--- config.mk ---
export PLATFORM = ihp-sg13g2
export DESIGN_NAME = booth_mult_seq
export DESIGN_NICKNAME = d
export VERILOG_FILES = /design/src/rtl/booth_mult_pkg.sv /design/src/rtl/booth_mult_seq_pp_sel.sv /design/src/rtl/booth_mult_seq.sv
export SDC_FILE = /design/constraint.sdc
export NUM_CORES = 1
export LEC_CHECK = 0
export ABC_AREA = 1
export BUFFER_PORTS_ARGS = -buffer_cell sg13g2_buf_2
export CORE_ASPECT_RATIO = 0.7
export CORE_MARGIN = 25
export CORE_UTILIZATION = 30
export DETAILED_ROUTE_END_ITERATION = 16
export PLACE_DENSITY_LB_ADDON = 0.12
export SLEW_MARGIN = 20
export SYNTH_ARGS = -nofsm -noshare
export SYNTH_HDL_FRONTEND = slang
export SYNTH_SLANG_ARGS = --single-unit
--- constraint.sdc ---
create_clock -name clk -period 2.1 [get_ports clk]
set_input_delay 0.105 -clock clk [delete_from_list [all_inputs] [get_ports clk]]
set_output_delay 0.105 -clock clk [all_outputs]
set_load 0.02 [all_outputs]
--- src/rtl/booth_mult_pkg.sv ---
// Shared types and build-dependent constants for the sequential Booth multiplier.
// Latency: n/a (package only).
// Backpressure: n/a. Build option BOOTH_RADIX4_EN selects radix-4 recoding.
package booth_mult_pkg;

    typedef enum logic [1:0] {IDLE, CALC, DONE} booth_state_t;

`ifdef BOOTH_RADIX4_EN
    // Two multiplier bits retired per iteration.
    localparam int BOOTH_SHIFT = 2;
`else
    // One multiplier bit retired per iteration.
    localparam int BOOTH_SHIFT = 1;
`endif

    // Number of CALC iterations for the active build.
    function automatic int booth_iter(input int width);
`ifdef BOOTH_RADIX4_EN
        return (width + 2) / 2;
`else
        return width + 1;
`endif
    endfunction

    // Width of the internal multiplier shift register. Radix-2 only needs one
    // extension bit; radix-4 consumes pairs, so it carries the full extension.
    function automatic int booth_qw(input int width);
`ifdef BOOTH_RADIX4_EN
        return width + 2;
`else
        return width + 1;
`endif
    endfunction

endpackage

--- src/rtl/booth_mult_seq_pp_sel.sv ---
// Booth partial-product selector: maps a 3-bit recoding window to 0, +/-M, +/-2M.
// Latency: combinational.
// Backpressure: none. A radix-2 window {b,b,c} only ever hits the 0/+/-M codes.
module booth_pp_sel #(
    parameter int WIDTH = 8
) (
    input  logic [2:0]       i_win,
    input  logic [WIDTH+1:0] i_mcand,
    output logic [WIDTH+1:0] o_pp
);

    // Radix-4 modified Booth digit table; 2M is a left shift of the extended multiplicand.
    always_comb begin
        o_pp = '0;
        case (i_win)
            3'b001, 3'b010: o_pp = i_mcand;
            3'b011:         o_pp = {i_mcand[WIDTH:0], 1'b0};
            3'b100:         o_pp = -{i_mcand[WIDTH:0], 1'b0};
            3'b101, 3'b110: o_pp = -i_mcand;
            default:        o_pp = '0;
        endcase
    end

endmodule

--- src/rtl/booth_mult_seq.sv ---
// Sequential Booth multiplier, signed/unsigned per op; radix-4 when BOOTH_RADIX4_EN is defined.
// Latency: start-sample edge plus ITER CALC edges (ITER = WIDTH+1, or (WIDTH+2)/2 in radix-4).
// Backpressure: start sampled only in IDLE; result held in DONE until start is seen low.
module booth_mult_seq
    import booth_mult_pkg::*;
#(
    parameter int WIDTH = 8
) (
    input  logic                 clk,
    input  logic                 reset,
    input  logic                 start,
    input  logic                 is_signed,
    input  logic [WIDTH-1:0]     num_1,
    input  logic [WIDTH-1:0]     num_2,
    output logic                 busy,
    output logic                 mult_ready,
    output logic [2*WIDTH-1:0]   mult
);

    localparam int XW   = WIDTH + 2;           // accumulator / multiplicand width
    localparam int ITER = booth_iter(WIDTH);
    localparam int SH   = BOOTH_SHIFT;
    localparam int QW   = booth_qw(WIDTH);     // multiplier shift register width
    localparam int SW   = XW + SH;             // guard bits so the sum never wraps
    localparam int CW   = $clog2(ITER + 1);

    booth_state_t       r_state;
    booth_state_t       w_state_nxt;
    logic [XW-1:0]      r_mcand;
    logic [XW-1:0]      r_acc;
    logic [QW-1:0]      r_q;
    logic               r_qm1;
    logic [CW-1:0]      r_cnt;
    logic [2*WIDTH-1:0] r_mult;

    logic [XW-1:0]      w_mcand_ext;
    logic [QW-1:0]      w_mplr_ext;
    logic [2:0]         w_win;
    logic [XW-1:0]      w_pp;
    logic [SW-1:0]      w_sum;
    logic [XW-1:0]      w_acc_nxt;
    logic [QW-1:0]      w_q_nxt;
    logic               w_last;

    // Operand extension: sign-extend for signed ops, zero-extend otherwise, so
    // unsigned operands with MSB set are still exact.
    assign w_mcand_ext = is_signed ? {{2{num_1[WIDTH-1]}}, num_1} : {2'b00, num_1};
    assign w_mplr_ext  = is_signed ? {{(QW-WIDTH){num_2[WIDTH-1]}}, num_2}
                                   : {{(QW-WIDTH){1'b0}}, num_2};

`ifdef BOOTH_RADIX4_EN
    assign w_win = {r_q[1:0], r_qm1};
`else
    assign w_win = {r_q[0], r_q[0], r_qm1};
`endif

    booth_pp_sel #(.WIDTH(WIDTH)) u_pp_sel (
        .i_win   (w_win),
        .i_mcand (r_mcand),
        .o_pp    (w_pp)
    );

    // Add in a widened domain, then arithmetic-shift {acc, q, qm1} right by SH.
    assign w_sum     = {{SH{r_acc[XW-1]}}, r_acc} + {{SH{w_pp[XW-1]}}, w_pp};
    assign w_acc_nxt = w_sum[SW-1:SH];
    assign w_q_nxt   = {w_sum[SH-1:0], r_q[QW-1:SH]};
    assign w_last    = (r_cnt == CW'(1));

    // State register.
    always_ff @(posedge clk or posedge reset) begin
        if (reset) r_state <= IDLE;
        else       r_state <= w_state_nxt;
    end

    // Next-state and handshake outputs.
    always_comb begin
        w_state_nxt = r_state;
        busy        = 1'b0;
        mult_ready  = 1'b0;
        case (r_state)
            IDLE: if (start) w_state_nxt = CALC;
            CALC: begin
                busy = 1'b1;
                if (w_last) w_state_nxt = DONE;
            end
            DONE: begin
                mult_ready = 1'b1;
                if (!start) w_state_nxt = IDLE;
            end
            default: w_state_nxt = IDLE;
        endcase
    end

    // Operand capture, Booth iteration and product register.
    always_ff @(posedge clk or posedge reset) begin
        if (reset) begin
            r_mcand <= '0;
            r_acc   <= '0;
            r_q     <= '0;
            r_qm1   <= 1'b0;
            r_cnt   <= '0;
            r_mult  <= '0;
        end else begin
            case (r_state)
                IDLE: if (start) begin
                    r_mcand <= w_mcand_ext;
                    r_acc   <= '0;
                    r_q     <= w_mplr_ext;
                    r_qm1   <= 1'b0;
                    r_cnt   <= CW'(ITER);
                end
                CALC: begin
                    r_acc <= w_acc_nxt;
                    r_q   <= w_q_nxt;
                    r_qm1 <= r_q[SH-1];
                    r_cnt <= r_cnt - CW'(1);
                    // Product is the low 2*WIDTH bits of {acc, q} after the last step.
                    if (w_last) r_mult <= {w_acc_nxt[2*WIDTH-QW-1:0], w_q_nxt};
                end
                default: ;
            endcase
        end
    end

    assign mult = r_mult;

endmodule

## Word-level counts from Yosys, hierarchy flattened

Index checks and enable logic that the tools add are counted.

| cells by class | value |
|---|---|
| add/sub/neg operators | 4 |
| equal/unequal tests | 12 |
| mux-type cells | 17 |
| reduce and logical (&&, ||, !) cells | 8 |

Operators by type and width:

| operator | count |
|---|---|
| $pmux 10 s4 | 1 |
| $mux 10 | 2 |
| $neg 10->10 | 2 |
| $pmux 10 s2 | 1 |
| $mux 9 | 2 |
| $pmux 9 s2 | 1 |
| $add 10x10->11 | 1 |
| $eq 3x3->1 const B | 3 |
| $pmux 4 s2 | 1 |
| $eq 3x2->1 const B | 2 |
| $mux 2 | 3 |
| $ne 2x2->1 const B | 3 |
| $pmux 2 s3 | 1 |
| $reduce_and 2->1 | 3 |
| $eq 4x1->1 const B | 1 |
| $mux 4 | 1 |
| $reduce_or 2->1 | 2 |
| $sub 4x1->4 const B | 1 |
| $eq 3x1->1 const B | 1 |
| $mux 1 | 3 |
| $reduce_and 3->1 | 1 |
| $eq 2x1->1 const B | 1 |
| $eq 2x2->1 const B | 1 |
| $logic_not 2->1 | 1 |
| 2 further kinds | 2 |

| word-level totals | value |
|---|---|
| register bits | 52 |
| input port bits | 20 |
| output and inout port bits | 18 |
| logic and storage cells | 48 |

## Depth between registers and ports, before layout

Gate-level depths: netlist of the first run.

| logic depth | value |
|---|---|
| depth after elaboration | 5 |
| mapped depth | 25 |
| depth with buffers taken out | 25 |

## By module

A second synthesis of the first run with hierarchy kept.

| unflattened totals | value |
|---|---|
| cells, all modules | 327 |
| area, all modules | 5014.8 um^2 |

Modules (own cells, without submodules):

| module | instances | cells an instance | area an instance (um^2) | sequential area each (um^2) |
|---|---|---|---|---|
| booth_mult_seq | 1 | 249 | 4329.0 | 2498.4 |
| booth_pp_sel | 1 | 78 | 685.8 | 0.0 |

## Worst setup path before layout of the first run

OpenSTA, ideal clock, no wires.

| timing path | value |
|---|---|
| kind | register to register |
| start | register r_qm1 |
| end | register r_acc[8] |
| setup time | 117 ps |
| arrival | 1517 ps |
| required time | 1983 ps |
| path slack | 466 ps |
| stages on the path, launching flop included | 24 |
| buffers on the path | 0 |
| clock period less this slack | 1634 ps |
| cells stage by stage | dfrbpq_1 > nand2_2 > nand2_2 > nor2b_1 > nor2b_1 > o21ai_1 > nand2_1 > nand2_2 > nand2_2 > nand2_2 > nand2_2 > nand2_2 > nand2_2 > nand2_2 > nand2_2 > nand2_2 > nand2_2 > nand2_2 > nand2_2 > nand2_1 > nand2_1 > nand2_1 > nand2_1 > nand2_1 |

| on the way | value |
|---|---|
| longest elaborated chain between the ends | 5 |

Ends and longest elaborated chain:

| what | RTL line | RTL |
|---|---|---|
| from (decl) | booth_mult_seq.sv:32 | `logic r_qm1;` |
| from (signal assigned) | booth_mult_seq.sv:115 | `r_qm1 <= r_q[SH-1];` |
| $eq 3x3->1, or another cell as far along | booth_mult_seq_pp_sel.sv:15 | `case (i_win)` |
| $reduce_or 2->1 | booth_mult_seq_pp_sel.sv:15 |  |
| $pmux 10 s4 (*) | booth_mult_seq_pp_sel.sv:15 |  |
| $add 10x10->11 (*) | booth_mult_seq.sv:64 | `assign w_sum = {{SH{r_acc[XW-1]}}, r_acc} + {{SH{w_pp[XW-1]}}, w_pp};` |
| $pmux 10 s2 (*) | booth_mult_seq.sv:104 | `case (r_state)` |
| to (signal assigned) | booth_mult_seq.sv:113 | `r_acc <= w_acc_nxt;` |
| to (decl) | booth_mult_seq.sv:30 | `logic [XW-1:0] r_acc;` |

Every way passes the cells marked *; elsewhere a longest branch is shown, timed or not.
A chain may end at the register's enable or synchronous reset.

## Worst setup path after layout of the first run

Same ends and word-level chain as after synthesis.

==> results.sh, run 1 <==
export IMPL_setup_violations=0
export IMPL_critical_path_max_fanout=8
export IMPL_cts_buffer_depth=2
export IMPL_ys_seq_elements=51
export IMPL_r2r_slack_ps=260
export IMPL_start_util_pct=30.6
export IMPL_grt_use_total_pct=4.18
export IMPL_yosys_warnings=1
export IMPL_holdPathEnd="r_mcand[5]"
export IMPL_die_area_sq_um=30400
export IMPL_dp_hpwl_mm=7.00
export IMPL_final_area_sq_um=5260
export IMPL_grt_start_max_net_pins=9
export IMPL_antenna_found_initial=0
export IMPL_drv_fanout=0
export IMPL_path_common_cell="nand2_2"
export IMPL_grt_overflow=0
export IMPL_postCtsHoldBufs=0
export IMPL_cts_buffers=9
export IMPL_critPathBufInv=3
export IMPL_min_period_over_period_pct=87.6
export IMPL_cts_tree="built"
export IMPL_syn_area_sq_um=4610
export IMPL_r2r_start="r_qm1"
export IMPL_wl_metal2_mm=4.17
export IMPL_ir_drop_mv=8.30
export IMPL_max_slew_margin_pct=87.7
export IMPL_period_needed_ps=1840
export IMPL_wl_metal4_microns=32
export IMPL_reg2reg_to="r_acc[8]"
export IMPL_arrival_ps=1900
export IMPL_layoutNonFillerInstCount=347
export IMPL_grt_pass1_wl_mm=14.1
export IMPL_final_nets=364
export IMPL_routedWlPerCell_microns=26.2
export IMPL_dr_pass1_iters=4
export IMPL_rows=27
export IMPL_cp_start_kind="flop"
export IMPL_worstMarginPinSlew_ps=308
export IMPL_outcome="completed"
export IMPL_syn_inst=285
export IMPL_cts_sinks=51
export IMPL_hold_start="num_1[5]"
export IMPL_clkSlewWorstSetupHoldPaths_ps=30
export IMPL_portBuffers=37
export IMPL_clock_root_buffer="buf_8"
export IMPL_setup_tns_ps=0
export IMPL_finalWirelength_mm=9.08
export IMPL_syn_nets=305
export IMPL_fp_dieH_microns=154
export IMPL_path_delay_family="simple AND/OR/NAND/NOR gates"
export IMPL_core_sq_um=15000
export IMPL_grt_pass1_vias=2244
export IMPL_final_antenna_net_count=0
export IMPL_synth_area_per_cell_sq_um=16.2
export IMPL_required_ps=2160
export IMPL_r2r_cells=24
export IMPL_gp_congestion=0.491
export IMPL_via_count=2073
export IMPL_synth_common_cells="dfrbpq_1 (51), o21ai_1 (43), nand2_1 (41)"
export IMPL_min_path_cells=3
export IMPL_synth_top_cell_area_share_pct=54.2
export IMPL_drv_cap=0
export IMPL_drt_initial_drc_count=82
export IMPL_yosysMostFrequentCell="dfrbpq_1"
export IMPL_cp_slowest_cell="dfrbpq_2"
export IMPL_wl_metal3_mm=4.88
export IMPL_h_tree_depth=3
export IMPL_synth_ff_type="dfrbpq_1"
export IMPL_antenna_cells=0
export IMPL_min_path_type="in2reg"
export IMPL_critPathCaptureType="flop"
export IMPL_drc=0
export IMPL_p_per_area_nw_per_um2=852
export IMPL_clock_skew_ps=2.17
export IMPL_insertion_delay_ps=180
export IMPL_num_tap_cells=0
export IMPL_die_w_microns=198
export IMPL_drv_slew=0
export IMPL_seq_area_frac_synth_pct=54.2
export IMPL_fmax_ghz=0.544
export IMPL_area_growth_pct=14.2
export IMPL_cts_setup_buffers=0
export IMPL_dp_cells=333
export IMPL_placed_area_sq_um=5020
export IMPL_via_per_inst=5.97
export IMPL_rsz0062_at_grt="no"
export IMPL_layout_drive_gt1_share_pct=19.0
export IMPL_power_leakage_nw=630
export IMPL_hold_viol=0
export IMPL_critPathMaxStageDelay_ps=230
export IMPL_post_synth_top_area_cell="dfrbpq_1"
export IMPL_synthTopCellsByArea="dfrbpq_1 (54%), o21ai_1 (8.5%), nand2_1 (6.5%)"
export IMPL_crit_chain="inv_8, nand2_2, nand2_2, buf_2, inv_1, nor3_1, nor2_1, nand2_1, nand2_2, nand2_2, nand2_2, nand2_2, nand2_2, nand2_2, nand2_2, nand2_2, nand2_2, nand2_2, nand2_2, nand2_2, nand3_1, nand2_1, nand2_1, nand2_1"
export IMPL_ys_types=23
export IMPL_crit_type="reg2reg"
export IMPL_boundaryPins=38
-- cell families (layout without fill, tap and decap cells) --
logic type | after synthesis | in the layout | share of synthesized area, %
AND/OR/NAND/NOR | 98 | 98 | 18.0
flip-flops | 51 | 51 | 54.2
XOR/XNOR | 9 | 9 | 2.84
buffers and inverters | 43 | 105 | 5.83
multiplexers | 10 | 10 | 3.94
AO/OA/AOI/OAI | 74 | 74 | 15.1
-- layer usage --
layer   part of all wire [%]  track usage [%]
Metal2                    46             8.36
Metal3                    54             8.29
Metal4                  0.35                0
Metal5                     0                0
-- cell type report --
cell class,count,area [sq um]
Sequential cell,51,2500
Timing Repair Buffer,56,475
Inverter,35,203
Clock inverter,5,27.2
Multi-Input combinational cell,191,1840
Fill cell,1011,9780
Clock buffer,9,212
-- layout by cell type, fill, tap and decap left out, types with 8 or more instances in the layout --
| master | n |
|---|---|
| dfrbpq_1 | 49 |
| o21ai_1 | 43 |
| nand2_1 | 41 |
| inv_1 | 39 |
| buf_2 | 38 |
| a21oi_1 | 19 |
| buf_1 | 18 |
| nand2_2 | 15 |
| nor2_1 | 13 |
| nor2b_1 | 10 |
| nand3_1 | 10 |
| a22oi_1 | 10 |
| mux2_1 | 10 |
| buf_8 | 9 |
| xnor2_1 | 8 |
-- flip-flops by register name, indices dropped and copies added, names as in the netlist --
| signal | flops |
|---|---|
| mult | 16 |
| r_acc | 10 |
| r_mcand | 9 |
| r_q | 9 |
| r_cnt | 4 |
| r_state | 2 |
| r_qm1 | 1 |
-- metrics by stage --
step                      utilization [%]  hold WS (ps)  setup WS [ps]  total power (W)
after floorplan                         -           204            466          0.00344
after global placement               33.3           272            248          0.00393
after detailed placement             33.3           276            184          0.00393
after CTS                            34.9          79.8            165          0.00453
after global routing                 35.0          88.6           43.2          0.00483
final                                35.0          95.5            260          0.00448
-- what timing repair did --
item                                    CTS  global route
hold endpoints to repair                  0             0
gates resized for setup                   0             3
endpoints found under the setup margin    0             2
-- power breakdown --
part / switching (W) / internal (W)
combinational: 0.00104 / 0.000660
sequential: 0.000201 / 0.00201
clock: 0.000256 / 0.000323
total: 0.00149 / 0.00299
-- worst register-to-register path, delay by kind of cell (launching register included) --
kind	cells	stage delay, ps
DFF	1	230
buffers and inverters	3	200
and+or+nand+nor	21	1270
-- worst max-delay path by stage --
stage           start        to  slack [ps]  depth (start not counted)
2_1_floorplan   r_qm1  r_acc[8]         470                         23
3_3_place_gp    r_qm1  r_acc[8]         250                         23
3_5_place_dp    r_qm1  r_acc[8]         180                         23
4_1_cts         r_qm1  r_acc[8]         160                         23
5_1_grt        r_q[0]  r_acc[8]          40                         24
6_report        r_qm1  r_acc[8]         260                         24
(Power assumes the default switching activity.)
==> run 2, diff against run 1 <==
- CORE_ASPECT_RATIO: 0.7 -> unset
==> run 2 against run 1 <==
  * Final cell count fell by 0.58%
  * Sequential power is essentially flat
  * Routed wire length is 1.8% lower
  * Cell area down 1.8%
  * Sequential share of layout area is 0.83 points higher
  * Flip-flop and latch count unchanged
  * Via count shrank 3.1%
  * Critical path depth unchanged
  * Clock skew increased by 5.7 ps
  * Combinational power barely moved
  * Non-clock buffer count is 2 lower
==> results.sh, run 2 (synthesized netlist as in run 1, its figures left out) <==
export IMPL_fmax_ghz=0.534
export IMPL_switching_power_w=0.00145
export IMPL_outcome="completed"
export IMPL_boundaryPins=38
export IMPL_period_needed_ps=1870
export IMPL_antenna_cells=0
export IMPL_share_comb_of_total_power_pct=39.2
export IMPL_grt_pass1_vias=2125
export IMPL_layout_commonest_cell="dfrbpq_1"
export IMPL_largest_reg_flops=16
export IMPL_final_nets=362
export IMPL_num_tap_cells=0
export IMPL_clkSlewWorstSetupHoldPaths_ps=50
export IMPL_setup_tns_ps=0
export IMPL_arrival_ps=2000
export IMPL_cts_buffers=9
export IMPL_wl_metal2_mm=4.61
export IMPL_drv_slew=0
export IMPL_die_area_sq_um=30200
export IMPL_cts_tree="built"
export IMPL_clock_skew_ps=7.86
export IMPL_clock_root_buffer="buf_4"
export IMPL_wl_metal3_mm=4.24
export IMPL_final_antenna_net_count=0
export IMPL_cts_sinks=51
export IMPL_wl_metal4_microns=60
export IMPL_layout_drive_gt1_share_pct=19.4
export IMPL_switching_share_pct=33.9
export IMPL_drv_cap=0
export IMPL_critPathCapture="r_acc[8]"
export IMPL_start_util_pct=30.9
export IMPL_min_period_over_period_pct=89.2
export IMPL_p_per_area_nw_per_um2=826
export IMPL_cp_start_kind="flop"
export IMPL_ir_drop_mv=8.40
export IMPL_area_growth_pct=12.1
export IMPL_crit_type="reg2reg"
export IMPL_insertion_delay_ps=240
export IMPL_cts_buffer_depth=2
export IMPL_h_tree_depth=3
export IMPL_fp_dieH_microns=174
export IMPL_grt_start_max_net_pins=9
export IMPL_intPower_w=0.00282
export IMPL_critPathCaptureType="flop"
export IMPL_gp_congestion=0.477
export IMPL_drt_initial_drc_count=73
export IMPL_grt_pass1_wl_mm=14.0
export IMPL_antenna_found_initial=0
export IMPL_rows=32
export IMPL_cts_setup_buffers=0
export IMPL_hold_viol=0
export IMPL_dr_pass1_iters=4
export IMPL_worstSetupStartpoint="r_qm1"
export IMPL_fin_ws_ps=227
export IMPL_required_ps=2230
export IMPL_portBuffers=37
export IMPL_finalWirelength_mm=8.91
export IMPL_grt_overflow=0
export IMPL_via_per_inst=5.82
export IMPL_worstMarginPinSlew_ps=389
export IMPL_power_leakage_nw=626
export IMPL_r2r_start="r_qm1"
export IMPL_final_cell_mix="dfrbpq_1 (50), o21ai_1 (43), nand2_1 (41)"
export IMPL_routedWlPerCell_microns=25.8
export IMPL_drv_fanout=0
export IMPL_regArea_sq_um=2500
export IMPL_min_path_cells=3
export IMPL_r2r_cells=24
export IMPL_via_count=2009
export IMPL_multi_input_comb_area_sq_um=1840
export IMPL_min_path_type="in2reg"
export IMPL_grt_use_total_pct=4.10
export IMPL_max_slew_margin_pct=84.5
export IMPL_place_ws_ps=191
export IMPL_r2r_slack_ps=230
export IMPL_reg2reg_to="r_acc[8]"
export IMPL_drc=0
export IMPL_rsz0062_at_grt="no"
export IMPL_setup_violations=0
export IMPL_power_frac_clock_pct=9.2
export IMPL_core_sq_um=14900
export IMPL_nFillCells=1005
export IMPL_critical_path_max_fanout=8
export IMPL_die_w_microns=174
export IMPL_dp_hpwl_mm=6.85
export IMPL_seqPwrFrac_pct=51.6
## run 2: routing by layer
layer / vias up / share of wire (%) / global-route usage [%]
Metal1: 1097 / - / -
Metal3: 12 / 48 / 6.96
Metal2: 900 / 52 / 9.70
Metal5: - / 0 / 0
Metal4: 0 / 0.67 / 0
## run 2: worst max-delay path: stages, from the launching register on
cell	delay (ps)
dfrbpq_2	240
inv_8	40
nand2_2	60
nand2_2	90
buf_2	140
inv_1	40
nor3_1	140
nor2_1	110
nand2_1	60
nand2_2	70
nand2_2	40
nand2_2	60
nand2_2	40
nand2_2	60
nand2_2	40
nand2_2	60
nand2_2	40
nand2_2	60
nand2_2	40
nand2_2	50
nand2_2	40
nand3_1	90
nand2_1	60
nand2_1	50
nand2_1	30
## run 2: stage by stage
step | hold slack, ps | total power, W | instances | utilization, % | cell area (sq um)
2_1_floorplan | 204 | 0.00344 | 285 | - | 4610
3_3_place_gp | 273 | 0.00392 | 331 | 33.5 | 5010
3_5_place_dp | 277 | 0.00393 | 331 | 33.5 | 5010
4_1_cts | 9.07 | 0.00433 | 345 | 34.6 | 5160
5_1_grt | 8.90 | 0.00460 | 345 | 34.6 | 5170
6_report | 26.3 | 0.00427 | 345 | 34.6 | 5170
## run 2: final cells by class
type | instances | area share, %
Clock buffer | 9 | 2.53
Timing Repair Buffer | 54 | 8.99
Clock inverter | 5 | 0.527
Sequential cell | 51 | 48.4
Multi-Input combinational cell | 191 | 35.6
Inverter | 35 | 3.93
## run 2: worst min path at each step
stage / start / to
floorplan: num_1[1] / r_mcand[1]
CTS: num_1[2] / r_mcand[2]
global placement: num_1[5] / r_mcand[5]
global route: num_1[5] / r_mcand[5]
finish: num_1[2] / r_mcand[2]
detailed placement: num_1[5] / r_mcand[5]
## run 2: what timing repair did
action / CTS / global route
gates resized for setup: 0 / 1
setup endpoints to repair: 0 / 2
hold buffers: 0 / 0
## run 2: power by group through the flow
| stage | Sequential (W) | Combinational, W | Clock, W |
|---|---|---|---|
| 5_1_grt | 0.00224 | 0.00191 | 0.000446 |
| 6_report | 0.00220 | 0.00167 | 0.000393 |
| 4_1_cts | 0.00221 | 0.00171 | 0.000411 |
| 3_5_place_dp | 0.00222 | 0.00171 | 0 |
| 2_1_floorplan | 0.00224 | 0.00119 | 0 |
| 3_3_place_gp | 0.00222 | 0.00169 | 0 |
==> run 3, diff against run 2 <==
- CORE_UTILIZATION: 30 -> 57
==> run 3 against run 2 <==
  * Core utilization is 32 points higher
  * Routed wire length decreased by 14%
  * Maximum frequency grew 0.34%
  * Register-to-register slack about the same
  * Power down 0.93%
  * Global-route usage up 1.7 points
  * Sequential power is essentially flat
  * Combinational power barely moved
  * Via count up 0.35%
  * Critical path type unchanged
  * Critical endpoint unchanged
  * Largest power group unchanged
==> results.sh, run 3 (synthesized netlist as in run 1, its figures left out) <==
export IMPL_postCtsHoldBufs=0
export IMPL_hold_viol=0
export IMPL_rows=23
export IMPL_drv_fanout=0
export IMPL_cp_start_kind="flop"
export IMPL_area_growth_pct=12.1
export IMPL_dr_pass1_iters=4
export IMPL_clock_skew_ps=5.11
export IMPL_final_area_sq_um=5170
export IMPL_p_per_area_nw_per_um2=818
export IMPL_drv_cap=0
export IMPL_grt_use_total_pct=5.82
export IMPL_min_period_over_period_pct=88.9
export IMPL_grt_overflow=0
export IMPL_grt_start_max_net_pins=9
export IMPL_insertion_delay_ps=230
export IMPL_fmax_ghz=0.536
export IMPL_cts_buffers=9
export IMPL_clock_root_buffer="buf_4"
export IMPL_crit_type="reg2reg"
export IMPL_final_nets=363
export IMPL_via_per_inst=5.83
export IMPL_arrival_ps=1980
export IMPL_cts_setup_buffers=0
export IMPL_finalWirelength_mm=7.68
export IMPL_drv_slew=0
export IMPL_largest_reg_flops=16
export IMPL_cts_tree="built"
export IMPL_dp_cells=332
export IMPL_min_path_type="in2reg"
export IMPL_start_util_pct=59.4
export IMPL_boundaryPins=38
export IMPL_drt_initial_drc_count=108
export IMPL_final_cell_mix="dfrbpq_1 (51), o21ai_1 (43), nand2_1 (41)"
export IMPL_placed_area_sq_um=5010
export IMPL_setup_violations=0
export IMPL_grt_pass1_vias=2122
export IMPL_antenna_cells=0
export IMPL_required_ps=2220
export IMPL_die_area_sq_um=19600
export IMPL_layout_commonest_cell="dfrbpq_1"
export IMPL_worstMarginPinSlew_ps=372
export IMPL_setup_tns_ps=0
export IMPL_nFillCells=395
export IMPL_rsz0062_at_grt="no"
export IMPL_max_slew_margin_pct=85.2
export IMPL_portBuffers=37
export IMPL_ir_drop_mv=6.84
export IMPL_clkSlewWorstSetupHoldPaths_ps=50
export IMPL_fp_dieH_microns=140
export IMPL_via_count=2016
export IMPL_num_tap_cells=0
export IMPL_power_leakage_nw=190
export IMPL_period_needed_ps=1870
export IMPL_h_tree_depth=3
export IMPL_post_cts_resize_count=0
export IMPL_outcome="completed"
export IMPL_layout_drive_gt1_share_pct=18.2
export IMPL_critPathCaptureType="flop"
export IMPL_core_sq_um=7760
export IMPL_gp_congestion=0.490
export IMPL_total_power_w=0.00423
export IMPL_regArea_sq_um=2500
export IMPL_antenna_found_initial=0
export IMPL_holdWs_ps=41.5
export IMPL_routedWlPerCell_microns=22.2
export IMPL_multi_input_comb_area_sq_um=1840
export IMPL_grt_pass1_wl_mm=12.8
export IMPL_layoutNonFillerInstCount=346
export IMPL_cts_buffer_depth=2
export IMPL_drc=0
export IMPL_cts_sinks=51
export IMPL_critical_path_max_fanout=6
export IMPL_dp_hpwl_mm=6.04
export IMPL_die_w_microns=140
export IMPL_final_antenna_net_count=0
[run 3: changes by cell type in the layout (fill, tap and decap cells not counted)]
cell      previous run  this run
buf_1               14        18
buf_2               40        37
dfrbpq_1            50        51
dfrbpq_2             1         0
[run 3: path summary, 6_finish.rpt]
path	start	to	slack (ps)	cells past startpoint
hold reg to reg	mult[8]	mult[8]	290	2
max in group asynchronous	reset	r_mcand[2]	1370	4
setup reg to reg	r_qm1	r_acc[8]	230	23
setup / recovery	r_qm1	r_acc[8]	230	23
hold / removal	num_1[2]	r_mcand[2]	40	3
min in group asynchronous	reset	r_q[2]	200	2
[run 3: critical path: stages (launching register included)]
cell and delay, ps:
dfrbpq_1 300, nand2_2 100, nand2_2 70, buf_1 110
inv_1 40, nor3_1 130, nor2_1 90, nand2_1 60
nand2_2 70, nand2_2 40, nand2_2 60, nand2_2 40
nand2_2 60, nand2_2 40, nand2_2 60, nand2_2 40
nand2_2 60, nand2_2 40, nand2_2 50, nand2_2 50
nand3_1 90, nand2_1 60, nand2_1 50, nand2_1 30
[run 3: final cells by class]
| class | count | share of cell area (%) |
|---|---|---|
| flip-flops and latches | 51 | 48.4 |
| multi-input cells | 191 | 35.6 |
| repair buffers | 55 | 9.03 |
| inverters | 35 | 3.93 |
| clock buffers | 9 | 2.53 |
| clock inverters | 5 | 0.527 |
[run 3: per-stage QoR]
step           setup WS, ps  utilization, %
6_report                234            66.5
5_1_grt                19.4            66.5
4_1_cts                 241            66.5
3_5_place_dp            275            64.5
3_3_place_gp            328            64.5
2_1_floorplan           466               -
[run 3: report_power, final]
part,internal (W),switching (W),total [W]
clock network,0.000165,0.000210,0.000375
logic,0.000654,0.000995,0.00165
registers,0.00200,0.000203,0.00220
[run 3: per-layer routing]
layer,global-route usage [%],share of wire [%],vias to the layer above,wire length [microns]
Metal1,-,-,1098,-
Metal2,15.1,53,897,4090
Metal3,8.89,44,21,3410
Metal4,0,2.3,0,178
Metal5,0,0,-,0
